### src/rtl/queue_event_generator.sv
`default_nettype none
// +----------------------------------------------------------------------------+
// | Module      : queue_event_generator                                        |
// | Description : Turns two raw photocell inputs (front door = arrival, teller |
// |               door = departure) into clean, serialised up/down strobes for |
// |               an edge-triggered occupancy counter. Each sensor is          |
// |               synchronised, debounced and rising-edge detected; events are |
// |               held in pending flags and issued one at a time by an FSM     |
// |               that also keeps a saturating shadow occupancy count.         |
// | Ports       : clk           rising-edge system clock                       |
// |               reset         asynchronous, active-low reset                 |
// |               front_sensor  raw arrival photocell (1 = beam broken)        |
// |               back_sensor   raw departure photocell (1 = beam broken)      |
// |               up_pulse      registered increment strobe, PULSE_WIDTH wide  |
// |               down_pulse    registered decrement strobe, PULSE_WIDTH wide  |
// |               shadow_count  occupancy as tracked by this block             |
// |               full / empty  shadow_count at maximum / at zero              |
// |               drop_err      1-cycle strobe when an event is discarded      |
// | Revision    : 1.0  initial release                                         |
// +----------------------------------------------------------------------------+
module queue_event_generator #(
  parameter int COUNT_BITS      = 3,
  parameter int DEBOUNCE_CYCLES = 4,
  parameter int PULSE_WIDTH     = 2,
  parameter int GAP_CYCLES      = 2
) (
  input  logic                  clk,
  input  logic                  reset,
  input  logic                  front_sensor,
  input  logic                  back_sensor,
  output logic                  up_pulse,
  output logic                  down_pulse,
  output logic [COUNT_BITS-1:0] shadow_count,
  output logic                  full,
  output logic                  empty,
  output logic                  drop_err
);

  localparam int DCNT_W = $clog2(DEBOUNCE_CYCLES + 1);
  localparam int TMAX   = (PULSE_WIDTH > GAP_CYCLES) ? PULSE_WIDTH : GAP_CYCLES;
  localparam int TMR_W  = $clog2(TMAX + 1);
  localparam logic [COUNT_BITS-1:0] COUNT_MAX = '1;

  typedef enum logic [1:0] {
    S_IDLE    = 2'd0,
    S_UP_HI   = 2'd1,
    S_DOWN_HI = 2'd2,
    S_GAP     = 2'd3
  } state_t;

  // Channel 0 = arrival (front), channel 1 = departure (back).
  logic [1:0] sensor_raw;
  logic [1:0] rise;

  assign sensor_raw = {back_sensor, front_sensor};

  for (genvar g = 0; g < 2; g++) begin : g_chan
    logic              sync1_q;
    logic              sync2_q;
    logic              level_q;
    logic              level_d;
    logic              level_prev_q;
    logic [DCNT_W-1:0] dcnt_q;
    logic [DCNT_W-1:0] dcnt_d;

    // The level flips on the edge at which the mismatch run would reach
    // DEBOUNCE_CYCLES; the counter clears there because the level now matches.
    always_comb begin
      level_d = level_q;
      dcnt_d  = '0;
      if (sync2_q != level_q) begin
        if (dcnt_q == DCNT_W'(DEBOUNCE_CYCLES - 1)) begin
          level_d = ~level_q;
        end else begin
          dcnt_d = dcnt_q + 1'b1;
        end
      end
    end

    always_ff @(posedge clk or negedge reset) begin
      if (!reset) begin
        sync1_q      <= 1'b0;
        sync2_q      <= 1'b0;
        level_q      <= 1'b0;
        level_prev_q <= 1'b0;
        dcnt_q       <= '0;
      end else begin
        sync1_q      <= sensor_raw[g];
        sync2_q      <= sync1_q;
        level_q      <= level_d;
        level_prev_q <= level_q;
        dcnt_q       <= dcnt_d;
      end
    end

    assign rise[g] = level_q & ~level_prev_q;
  end

  state_t                  state_q, state_d;
  logic [TMR_W-1:0]        timer_q, timer_d;
  logic [COUNT_BITS-1:0]   count_q, count_d;
  logic                    arr_pend_q, arr_pend_d;
  logic                    dep_pend_q, dep_pend_d;
  logic                    up_q, up_d;
  logic                    down_q, down_d;
  logic                    drop_q, drop_d;
  logic                    dispatch;
  logic                    arr_clr;
  logic                    dep_clr;
  logic                    fsm_drop;

  always_comb begin
    state_d  = state_q;
    timer_d  = timer_q;
    count_d  = count_q;
    dispatch = 1'b0;
    arr_clr  = 1'b0;
    dep_clr  = 1'b0;
    fsm_drop = 1'b0;

    case (state_q)
      S_IDLE: dispatch = 1'b1;
      S_UP_HI, S_DOWN_HI: begin
        if (timer_q == TMR_W'(PULSE_WIDTH - 1)) begin
          state_d = S_GAP;
          timer_d = '0;
        end else begin
          timer_d = timer_q + 1'b1;
        end
      end
      S_GAP: begin
        // The last gap cycle dispatches directly so back-to-back events are
        // separated by exactly GAP_CYCLES low cycles, not GAP_CYCLES + 1.
        if (timer_q == TMR_W'(GAP_CYCLES - 1)) begin
          state_d  = S_IDLE;
          timer_d  = '0;
          dispatch = 1'b1;
        end else begin
          timer_d = timer_q + 1'b1;
        end
      end
      default: state_d = S_IDLE;
    endcase

    // Arrivals take priority; an event that would over/underflow is consumed
    // and reported rather than left pending.
    if (dispatch) begin
      if (arr_pend_q) begin
        arr_clr = 1'b1;
        if (count_q != COUNT_MAX) begin
          state_d = S_UP_HI;
          timer_d = '0;
          count_d = count_q + 1'b1;
        end else begin
          fsm_drop = 1'b1;
        end
      end else if (dep_pend_q) begin
        dep_clr = 1'b1;
        if (count_q != '0) begin
          state_d = S_DOWN_HI;
          timer_d = '0;
          count_d = count_q - 1'b1;
        end else begin
          fsm_drop = 1'b1;
        end
      end
    end

    // A new event landing on a flag that is being consumed this cycle is not
    // an overrun: the flag simply stays set for the new event.
    arr_pend_d = rise[0] | (arr_pend_q & ~arr_clr);
    dep_pend_d = rise[1] | (dep_pend_q & ~dep_clr);
    drop_d     = fsm_drop
               | (rise[0] & arr_pend_q & ~arr_clr)
               | (rise[1] & dep_pend_q & ~dep_clr);
    up_d       = (state_d == S_UP_HI);
    down_d     = (state_d == S_DOWN_HI);
  end

  always_ff @(posedge clk or negedge reset) begin
    if (!reset) begin
      state_q    <= S_IDLE;
      timer_q    <= '0;
      count_q    <= '0;
      arr_pend_q <= 1'b0;
      dep_pend_q <= 1'b0;
      up_q       <= 1'b0;
      down_q     <= 1'b0;
      drop_q     <= 1'b0;
    end else begin
      state_q    <= state_d;
      timer_q    <= timer_d;
      count_q    <= count_d;
      arr_pend_q <= arr_pend_d;
      dep_pend_q <= dep_pend_d;
      up_q       <= up_d;
      down_q     <= down_d;
      drop_q     <= drop_d;
    end
  end

  assign up_pulse     = up_q;
  assign down_pulse   = down_q;
  assign drop_err     = drop_q;
  assign shadow_count = count_q;
  assign full         = (count_q == COUNT_MAX);
  assign empty        = (count_q == '0);

endmodule
`default_nettype wire

### config.mk
export PLATFORM = asap7
export DESIGN_NAME = queue_event_generator
export DESIGN_NICKNAME = d
export VERILOG_FILES = /design/src/rtl/queue_event_generator.sv
export SDC_FILE = /design/constraint.sdc
export NUM_CORES = 1
export LEC_CHECK = 0
export BUFFER_PORTS_ARGS = -buffer_cell BUFx2_ASAP7_75t_R
export CAP_MARGIN = 40
export CORE_MARGIN = 3
export CORE_UTILIZATION = 57
export CORNER = TC
export CTS_BUF_LIST = BUFx8_ASAP7_75t_R
export CTS_CLUSTER_DIAMETER = 20
export DETAILED_ROUTE_END_ITERATION = 10
export GPL_ROUTABILITY_DRIVEN = 1
export PLACE_DENSITY_LB_ADDON = 0.12
export SYNTH_ARGS = -nofsm -noshare
export SYNTH_HDL_FRONTEND = slang
export SYNTH_SLANG_ARGS = --single-unit
### constraint.sdc
# times in ps, capacitances in fF
create_clock -name clk -period 352 [get_ports clk]
set_clock_uncertainty 5 [all_clocks]
set_input_delay 17.6 -clock clk [delete_from_list [all_inputs] [get_ports clk]]
set_output_delay 17.6 -clock clk [all_outputs]
set_load 2 [all_outputs]
# After elaboration in Yosys (flattened, before gate mapping)
# Cells that the tools add are included.
# word_totals
reg_bits	26
in_bits	4
out_inout_bits	8
wordCells	99
# op_classes
add_sub_neg	5
n_eq_ne	13
n_mux	35
bitwise_logic	18
n_reduce_logical	10
# ops
operator	count
two-way mux 2 bit	14
two-way mux 3 bit	8
two-way mux 1 bit	11
adder 3 x 1 -> 3 bit (second input constant)	3
bitwise AND 1 bit	8
== test 2 x 1 -> 1 bit (second input constant)	3
== test 2 bit (second input constant)	3
== test 3 x 2 -> 1 bit (second input constant)	2
inverter 1 bit	6
bitwise OR 1 bit	4
case mux 2 bit (2 select lines)	1
AND reduction 2 bit	2
AND reduction 4 bit	1
nonzero test 2 bit	2
== test 3 bit (second input constant)	1
zero test 3 bit	1
inequality test 3 bit (second input constant)	1
nonzero test 3 bit	1
OR reduction 3 bit	1
subtractor 3 x 1 -> 3 bit (second input constant)	1
adder 2 x 1 -> 2 bit (second input constant)	1
zero test 2 bit	1
inequality test 1 bit	2
inequality test 2 x 1 -> 1 bit (second input constant)	1
other kinds (2)	2

# Depth between registers and ports, before layout
# Gate-level depths: netlist of run 1.
# depth
ltp_word	8
depth_mapped	5
mapped_depth_nobuf	4

# Worst setup path before layout of run 1
# No wires, ideal clock.
# synth_timing
kind	reg2reg
start	register count_q[2], in the netlist shadow_count[2]
end	register count_q[1], in the netlist shadow_count[1]
setup_ps	28.5
t_arrival_ps	190.7
path_slack_ps	127.7
stages_incl_launch_ff	5
synth_period_minus_slack_ps	224.3
path_cell_list	DFFASRHQNx1 > NOR3x2 > AO21x1 > OR4x1 > XNOR2x1
# synth_between
elab_chain_len	3
elab_cells_between_ends	5
# synth_lines
item	line_no	text
start, declared	101	logic [COUNT_BITS-1:0] count_q, count_d;
start signal, assigned	193	count_q <= count_d;
inequality test 3 bit or nonzero test 3 bit (tied branches)	150, 159	
inequality test 2 x 1 -> 1 bit (no line) or nonzero test 2 bit (tied branches)	--	
AND reduction 4 bit (no line) *	--	
# Every way passes the cells marked *; elsewhere a longest branch is shown, timed or not.
# A chain may end at the register's enable or synchronous reset.

# Worst setup path in the final report of run 1
# layout_timing
start	register state_q[0]
end	register count_q[0], in the netlist shadow_count[0]
# layout_between
elab_chain_len	3
elab_cells_between_ends	4
# layout_lines
item	line_no	text
start, declared	99	state_t state_q, state_d;
start signal, assigned	191	state_q <= state_d;
== test 2 bit or zero test 2 bit (tied branches)	121	case (state_q)
case mux 1 bit (2 select lines) *	121	
AND reduction 4 bit (no line) *	--	
# Marks and branches as above.

==> impl_metrics.json, run 1 <==
{
  "outcome": "finished clean",
  "hold_path_class": "in2reg",
  "synthTopCellsByArea": "DFFASRHQNx1 (53%), INVx1 (4.7%), XOR2x2 (4.3%)",
  "portBuffers": 11,
  "netlist_instances": 112,
  "post_cts_resized": 0,
  "synth_area_per_cell_um2": 0.165,
  "async_flop_share_pct": 100,
  "ios": 12,
  "via_count": 1133,
  "p_per_area_mw_per_mm2": 18700,
  "cellLeakagePower_nw": 13.5,
  "period_minus_slack_ps": 247,
  "r2r-end": "shadow_count[0]$_DFFE_PN0P_",
  "finalNetCount": 163,
  "whs_ps": 0.878,
  "syn_area_um2": 18.4,
  "hold_violations": 0,
  "antenna_cells": 0,
  "rsz0062_at_grt": "no",
  "clk-insertion-delay-late_ps": 46,
  "synth_top_area_cell": "DFFASRHQNx1",
  "peakVddDrop_uv": 10400,
  "whs_path_depth": 3,
  "drtPass1Iterations": 2,
  "synthMostInstantiatedCell": "DFFASRHQNx1",
  "crit_slowest_cell": "DFFASRHQNx1",
  "rows": 20,
  "placed_cell_area_um2": 21.1,
  "die_y_um": 11.7,
  "reg2reg_from": "state_q[0]$_DFF_PN0_",
  "drtIter0Drc": 17,
  "htreeDepth": 1,
  "grt_overflow": 0,
  "whs_endpoint": "g_chan[1].sync1_q$_DFF_PN0_",
  "gp_congestion": 0.478,
  "gr-usage-m2_pct": 5.96,
  "grt_max_degree": 26,
  "maxSlewViolCount": 0,
  "hp-start": "back_sensor",
  "use_m3_pct": 4.78,
  "clockBufferDepth": 2,
  "dp_hpwl_um": 210,
  "tns_ps": 0,
  "dieArea_um2": 137,
  "worstPathCellList": "OR2x2 -> OA31x2 -> OR3x1 -> XNOR2x2",
  "clock_sinks": 26,
  "cts_inserted_buffers": 3,
  "max_stage_delay_ps": 88,
  "ant_nets": 0,
  "yosysTopAreaCellShare_pct": 53.4,
  "grt_busiest_layer": "M2",
  "maxSlewHeadroom_pct": 65.2,
  "routed_wl_um": 269,
  "end_kind": "flip-flop",
  "criticalPathCategory": "reg2reg",
  "die_w_um": 11.7,
  "cp-startpoint": "state_q[0]$_DFF_PN0_",
  "worstSetupStartpointType": "flip-flop",
  "dp_slack_ps": 107,
  "seq_area_frac_synth_pct": 53.4,
  "drt_drc_violations_left": 0,
  "r2r_cells": 4,
  "reg2reg_slack_ps": 105,
  "fmax_mhz": 4050,
  "synthFlopType": "DFFASRHQNx1",
  "area_growth_pct": 21.0,
  "cp.arrival_ps": 273,
  "synth_seq_cells": 26,
  "yosys-top-cells-count": "DFFASRHQNx1 (26), INVx1 (20), AND2x2 (7), AO21x1 (7)",
  "drive_above_1_share_pct": 35.4,
  "cp.required_ps": 378,
  "cts_hold_buffers": 8,
  "grt_pass1_wl_um": 467,
  "finalSetupViolations": 0,
  "gr-usage-all-layers_pct": 2.57,
  "cts-root-buf": "BUFx8",
  "ys_types": 30,
  "core-area_um2": 30.3,
  "setup_ws_ps": 105,
  "crit_fanout": 9,
  "grt_pass1_vias": 1036,
  "start_util_pct": 60.8,
  "m4_usage_pct": 1.13,
  "drv_cap": 0,
  "clk_pin_slew_ps": 17,
  "min_period_over_period_pct": 70.1,
  "synth_warnings": 1,
  "final_area_um2": 22.3,
  "cts_tree": "built",
  "vias_per_cell": 5.72,
  "post_drt_wl_per_cell_um": 1.36,
  "tightestPinTransition_ps": 111,
  "cts_setup_buffers": 0
}
sequential cells by signal, summed over array words and instances, names as in the netlist:
name,flops
g_chan.dcnt_q,6
down_pulse,1
g_chan.sync1_q,2
up_pulse,1
timer_q,2
arr_pend_q,1
drop_err,1
g_chan.level_q,2
g_chan.sync2_q,2
shadow_count,3
dep_pend_q,1
state_q,2
g_chan.level_prev_q,2
kinds of logic after synthesis:
kind of cell / Yosys count / share of synthesized area (%)
AOI/OAI and AO/OA: 27 / 17.5
xor gates and xnor gates: 8 / 7.04
buffers and inverters: 23 / 7.11
DFF: 26 / 53.4
other: 1 / 0.237
and+or+nand+nor: 27 / 14.6
critical path: cells and delay by family (launching register included):
family	cells	cell delay, ps
xor gates and xnor gates	1	31
AOI/OAI and AO/OA	1	31
DFF	1	88
and+or+nand+nor	2	76
layer usage:
layer,wire [um],vias up
M7,0,-
M6,0,0
M5,6,0
M4,28,7
M3,129,55
M2,104,637
M1,-,434
stage by stage:
stage | power, W | util [%] | std cells
floorplan | 0.000343 | - | 137
global placement | 0.000361 | 69.5 | 185
detailed placement | 0.000363 | 69.5 | 185
CTS | 0.000420 | 73.4 | 197
global route | 0.000436 | 73.6 | 198
finish | 0.000418 | 73.6 | 198
power by group:
group | internal, W | switching (W) | total, W
logic | 0.000109 | 0.0000859 | 0.000195
registers | 0.000125 | 0.0000406 | 0.000166
clock network | 0.0000303 | 0.0000269 | 0.0000573
cells in the final DEF (no fill, tap or decap), types with 2 or more instances in the layout:
master,n
AND2x2,7
AND3x1,3
AND4x1,2
AO21x1,7
AOI21x1,2
BUFx2,20
BUFx8,3
DFFASRHQNx1,26
INVx1,20
NOR2x1,3
OA211x2,4
OA21x2,5
OAI22x1,2
OR2x2,3
OR3x1,4
TIEHIx1,26
XNOR2x2,2
XOR2x2,5
area by class of cell:
cell class                 instances  area [um^2]
sequential                        26         9.86
multi-input combinational         62         7.23
inverter                          20        0.875
clock buffer                       3        0.525
fill                             151         8.00
tie                               26         1.14
timing repair buffer              20         1.46
tap                               40         1.17
clock inverter                     1       0.0729
worst max path at each step:
stage	cells past startpoint	to	slack, ps
after floorplan	4	shadow_count[1]$_DFFE_PN0P_	128
after global placement	4	shadow_count[0]$_DFFE_PN0P_	111
after detailed placement	4	shadow_count[0]$_DFFE_PN0P_	107
after CTS	4	shadow_count[0]$_DFFE_PN0P_	105
after global routing	4	shadow_count[0]$_DFFE_PN0P_	100
final	4	shadow_count[0]$_DFFE_PN0P_	105
No activity file was read; power rests on OpenSTA's default activity.
==> run 2: changes to the inputs <==
==> constraint.sdc (replaced) <==
# times in ps, capacitances in fF
create_clock -name clk -period 257 [get_ports clk]
set_clock_uncertainty 5 [all_clocks]
set_input_delay 12.85 -clock clk [delete_from_list [all_inputs] [get_ports clk]]
set_output_delay 12.85 -clock clk [all_outputs]
set_load 2 [all_outputs]
==> impl_metrics.json, run 2 (synthesis results as in run 1) <==
{
  "outcome": "finished clean",
  "finalNetCount": 165,
  "tns_ps": 0,
  "power.share.clock_pct": 13.6,
  "gr-usage-all-layers_pct": 2.67,
  "path_buf_inv": 0,
  "criticalPathCategory": "reg2reg",
  "hold_path_class": "in2async",
  "max_stage_delay_ps": 79,
  "seqPwrFrac_pct": 38.2,
  "m3WireLength_um": 143,
  "drt_drc_violations_left": 0,
  "cts-root-buf": "BUFx8",
  "hold_violations": 0,
  "fmax_mhz": 4250,
  "p_per_area_mw_per_mm2": 26100,
  "dieArea_um2": 137,
  "end_kind": "flip-flop",
  "crit_slowest_cell": "DFFASRHQNx1",
  "power_switching_share_pct": 36.9,
  "drtIter0Drc": 28,
  "crit_fanout": 6,
  "start_util_pct": 60.8,
  "gp_congestion": 0.493,
  "grt_max_degree": 27,
  "vias_per_cell": 5.61,
  "cts_tree": "built",
  "cp.required_ps": 283,
  "finalSetupViolations": 0,
  "clockBufferDepth": 2,
  "portBuffers": 11,
  "rows": 20,
  "post_drt_wl_per_cell_um": 1.44,
  "whs_ps": 5.98,
  "ios": 12,
  "maxSlewHeadroom_pct": 64.3,
  "cp.arrival_ps": 262,
  "grt_pass1_vias": 979,
  "grt_overflow": 0,
  "switchingPower_w": 0.000217,
  "core-area_um2": 30.3,
  "internal_power_w": 0.000370,
  "tightestPinTransition_ps": 114,
  "die_y_um": 11.7,
  "area_growth_pct": 22.1,
  "cellLeakagePower_nw": 13.8,
  "clk-insertion-delay-late_ps": 47,
  "power_frac_comb_pct": 48.2,
  "rsz0062_at_grt": "no",
  "grt_pass1_wl_um": 464,
  "peakVddDrop_uv": 12400,
  "drive_above_1_share_pct": 36.3,
  "worst_path_dominant_cell_family": "flip-flops",
  "htreeDepth": 1,
  "dp_hpwl_um": 221,
  "drtPass1Iterations": 2,
  "via_count": 1122,
  "ant_nets": 0,
  "maxSlewViolCount": 0,
  "m4_length_um": 25,
  "wl_m2_um": 109,
  "worstPathCellList": "OR2x2 -> OA31x2 -> OR3x1 -> XNOR2x2",
  "top_register": "g_chan.dcnt_q",
  "routed_wl_um": 288,
  "worstSetupStartpointType": "flip-flop",
  "period_minus_slack_ps": 235,
  "clk_pin_slew_ps": 18,
  "cts_inserted_buffers": 3,
  "die_w_um": 11.7,
  "clock_sinks": 26,
  "fin_util_pct": 74.2,
  "drv_cap": 0,
  "cts_setup_buffers": 0,
  "min_period_over_period_pct": 91.6,
  "largest_reg_flops": 6,
  "antenna_cells": 0,
  "final_cell_mix": "DFFASRHQNx1 (26), TIEHIx1 (26), INVx1 (20), BUFx2 (19)"
}
## run 2: repair_timing
item                                   CTS  global route
resized for setup                        0             0
endpoints found under the hold margin   28             0
hold buffers                             8             0
## run 2: worst paths after layout
check | from | endpoint | slack [ps] | cells after the start
max in group asynchronous | reset | up_pulse$_DFF_PN0_ | 213 | 3
worst min register to register | g_chan[1].sync1_q$_DFF_PN0_ | g_chan[1].sync2_q$_DFF_PN0_ | 40 | 1
worst min-delay path | reset | shadow_count[1]$_DFFE_PN0P_ | 6 | 3
worst max register to register | state_q[0]$_DFF_PN0_ | shadow_count[0]$_DFFE_PN0P_ | 22 | 4
worst max-delay path | state_q[0]$_DFF_PN0_ | shadow_count[0]$_DFFE_PN0P_ | 22 | 4
min in group clk | back_sensor | g_chan[1].sync1_q$_DFF_PN0_ | 12 | 4
## run 2: area by class of cell
class | instances | area (um^2)
Sequential cell | 26 | 9.86
Fill cell | 158 | 7.81
Multi-Input combinational cell | 62 | 7.23
Timing Repair Buffer | 22 | 1.65
Tap cell | 40 | 1.17
Tie cell | 26 | 1.14
Inverter | 20 | 0.875
Clock buffer | 3 | 0.525
Clock inverter | 1 | 0.0729
## run 2: stage by stage
step                area, um^2  total power, W  cells  worst slack (ps)
global route              22.5        0.000608    200              17.6
floorplan                 19.5        0.000470    137              32.7
CTS                       22.5        0.000590    200              21.8
detailed placement        21.3        0.000508    188              24.4
finish                    22.5        0.000587    200              21.6
global placement          21.3        0.000503    188              26.9
## run 2: tightest hold or removal path, stage by stage
cell and delay [ps]:
BUFx2 13, BUFx2 15, BUFx2 52
## run 2: power groups by stage
| stage | clock, W | combinational, W | sequential (W) |
|---|---|---|---|
| 6_report | 0.0000799 | 0.000283 | 0.000224 |
| 5_1_grt | 0.0000846 | 0.000296 | 0.000227 |
| 4_1_cts | 0.0000813 | 0.000284 | 0.000225 |
| 3_5_place_dp | 0 | 0.000281 | 0.000228 |
| 3_3_place_gp | 0 | 0.000278 | 0.000226 |
| 2_1_floorplan | 0 | 0.000259 | 0.000211 |
## run 2: routing by layer
metal	vias up	share of wire, %	GRT usage (%)
M7	-	0	0
M6	0	0	0
M5	0	3.5	1.20
M4	11	8.7	1.11
M3	52	50	5.09
M2	622	38	5.66
M1	437	-	-
==> run 3: changes to the inputs <==
--- a/config.mk
+++ b/config.mk
@@ -8,7 +8,7 @@
 export BUFFER_PORTS_ARGS = -buffer_cell BUFx2_ASAP7_75t_R
 export CAP_MARGIN = 40
 export CORE_MARGIN = 3
-export CORE_UTILIZATION = 57
+export CORE_UTILIZATION = 48
 export CORNER = TC
 export CTS_BUF_LIST = BUFx8_ASAP7_75t_R
 export CTS_CLUSTER_DIAMETER = 20
==> impl_metrics.json, run 3 (synthesis results as in run 1) <==
{
  "outcome": "finished clean",
  "grt_max_degree": 27,
  "p_per_area_mw_per_mm2": 25900,
  "cts-root-buf": "BUFx8",
  "peakVddDrop_uv": 5980,
  "grt_overflow": 0,
  "grt_pass1_vias": 1070,
  "hold_path_class": "in2async",
  "die_y_um": 12.2,
  "maxSlewHeadroom_pct": 63.7,
  "portBuffers": 11,
  "dp_hpwl_um": 224,
  "gp_congestion": 0.483,
  "worstPathCellList": "NOR3x2 -> AO21x1 -> OR3x1 -> XNOR2x2",
  "criticalPathCategory": "reg2reg",
  "drt_drc_violations_left": 0,
  "core-area_um2": 36.6,
  "period_minus_slack_ps": 234,
  "finalNetCount": 165,
  "clk_pin_slew_ps": 17,
  "tightestPinTransition_ps": 116,
  "m4_length_um": 15,
  "crit_slowest_cell": "DFFASRHQNx1",
  "dieArea_um2": 149,
  "min_period_over_period_pct": 91.2,
  "cts_inserted_buffers": 3,
  "rsz0062_at_grt": "no",
  "cts_tree": "built",
  "grt_pass1_wl_um": 496,
  "end_kind": "flip-flop",
  "cp.required_ps": 283,
  "gr-usage-all-layers_pct": 2.54,
  "area_growth_pct": 22.7,
  "clk-insertion-delay-late_ps": 46,
  "drtIter0Drc": 31,
  "die_w_um": 12.2,
  "m3WireLength_um": 137,
  "max_stage_delay_ps": 87,
  "crit_fanout": 6,
  "htreeDepth": 1,
  "cellLeakagePower_nw": 13.8,
  "post_drt_wl_per_cell_um": 1.43,
  "clock_sinks": 26,
  "clockBufferDepth": 2,
  "hold_violations": 0,
  "start_util_pct": 50.4,
  "wl_m2_um": 130,
  "rows": 22,
  "final_cell_mix": "DFFASRHQNx1 (26), TIEHIx1 (26), INVx1 (20), BUFx2 (19)",
  "antenna_cells": 0,
  "maxSlewViolCount": 0,
  "routed_wl_um": 291,
  "vias_per_cell": 5.40,
  "top_register": "g_chan.dcnt_q",
  "largest_reg_flops": 6,
  "post_cts_resized": 0,
  "fill_cells": 194,
  "whs_ps": 7.74,
  "via_count": 1102,
  "drive_above_1_share_pct": 36.3,
  "worstSetupStartpointType": "flip-flop",
  "tns_ps": 0,
  "fmax_mhz": 4270,
  "finalSetupViolations": 0,
  "cts_setup_buffers": 0,
  "ios": 12,
  "drtPass1Iterations": 3,
  "drv_cap": 0,
  "cp.arrival_ps": 260,
  "ant_nets": 0
}
-- run 3: cell counts in the layout (fill, tap and decap cells not counted) --
Identical to the previous run, type by type.
-- run 3: where the power goes --
part | switching (W) | total (W) | internal, W
combinational | 0.000126 | 0.000284 | 0.000158
sequential | 0.0000508 | 0.000222 | 0.000171
clock | 0.0000375 | 0.0000791 | 0.0000415
-- run 3: critical path: cells and delay by family, from the launching register on --
| kind | cells | cell delay, ps |
|---|---|---|
| flops | 1 | 87 |
| xor+xnor | 1 | 31 |
| compound gates | 1 | 30 |
| simple gates | 2 | 65 |
-- run 3: timing repair --
action / in CTS / in global routing
hold buffers: 8 / 0
endpoints found under the hold margin: 28 / 0
setup endpoints to repair: 0 / 0
-- run 3: layout make-up --
cell class / instances / area [um^2] / area share (%)
inverter: 20 / 0.875 / 3.87
multi-input combinational: 62 / 7.23 / 32.0
tie: 26 / 1.14 / 5.03
clock buffer: 3 / 0.525 / 2.32
sequential: 26 / 9.86 / 43.6
tap: 44 / 1.28 / 5.67
timing repair buffer: 22 / 1.65 / 7.28
clock inverter: 1 / 0.0729 / 0.322
-- run 3: per-layer routing --
| metal | vias to the layer above | global-route usage [%] | part of all wire, % |
|---|---|---|---|
| M2 | 622 | 5.73 | 45 |
| M1 | 438 | - | - |
| M7 | - | 0 | 0 |
| M6 | 0 | 0 | 0 |
| M3 | 33 | 4.79 | 47 |
| M5 | 0 | 0.784 | 2.4 |
| M4 | 9 | 1.04 | 5.2 |
-- run 3: final timing paths --
check | from | to | slack, ps | cells past startpoint
setup / recovery | shadow_count[0]$_DFFE_PN0P_ | shadow_count[0]$_DFFE_PN0P_ | 23 | 4
hold / removal | reset | shadow_count[0]$_DFFE_PN0P_ | 8 | 3
hold reg to reg | g_chan[0].sync1_q$_DFF_PN0_ | g_chan[0].sync2_q$_DFF_PN0_ | 42 | 1
max in group asynchronous | reset | shadow_count[1]$_DFFE_PN0P_ | 211 | 3
min in group clk | back_sensor | g_chan[1].sync1_q$_DFF_PN0_ | 12 | 4
setup reg to reg | shadow_count[0]$_DFFE_PN0P_ | shadow_count[0]$_DFFE_PN0P_ | 23 | 4
-- run 3: metrics by stage --
stage / setup WS, ps / total power [W] / instances / instance area, um^2 / utilization [%]
detailed placement: 26.4 / 0.000508 / 192 / 21.4 / 58.7
finish: 22.6 / 0.000585 / 204 / 22.6 / 61.9
global route: 16.4 / 0.000609 / 204 / 22.6 / 61.9
global placement: 28.3 / 0.000504 / 192 / 21.4 / 58.7
CTS: 24.1 / 0.000588 / 204 / 22.6 / 61.9
floorplan: 32.7 / 0.000470 / 137 / 19.5 / -
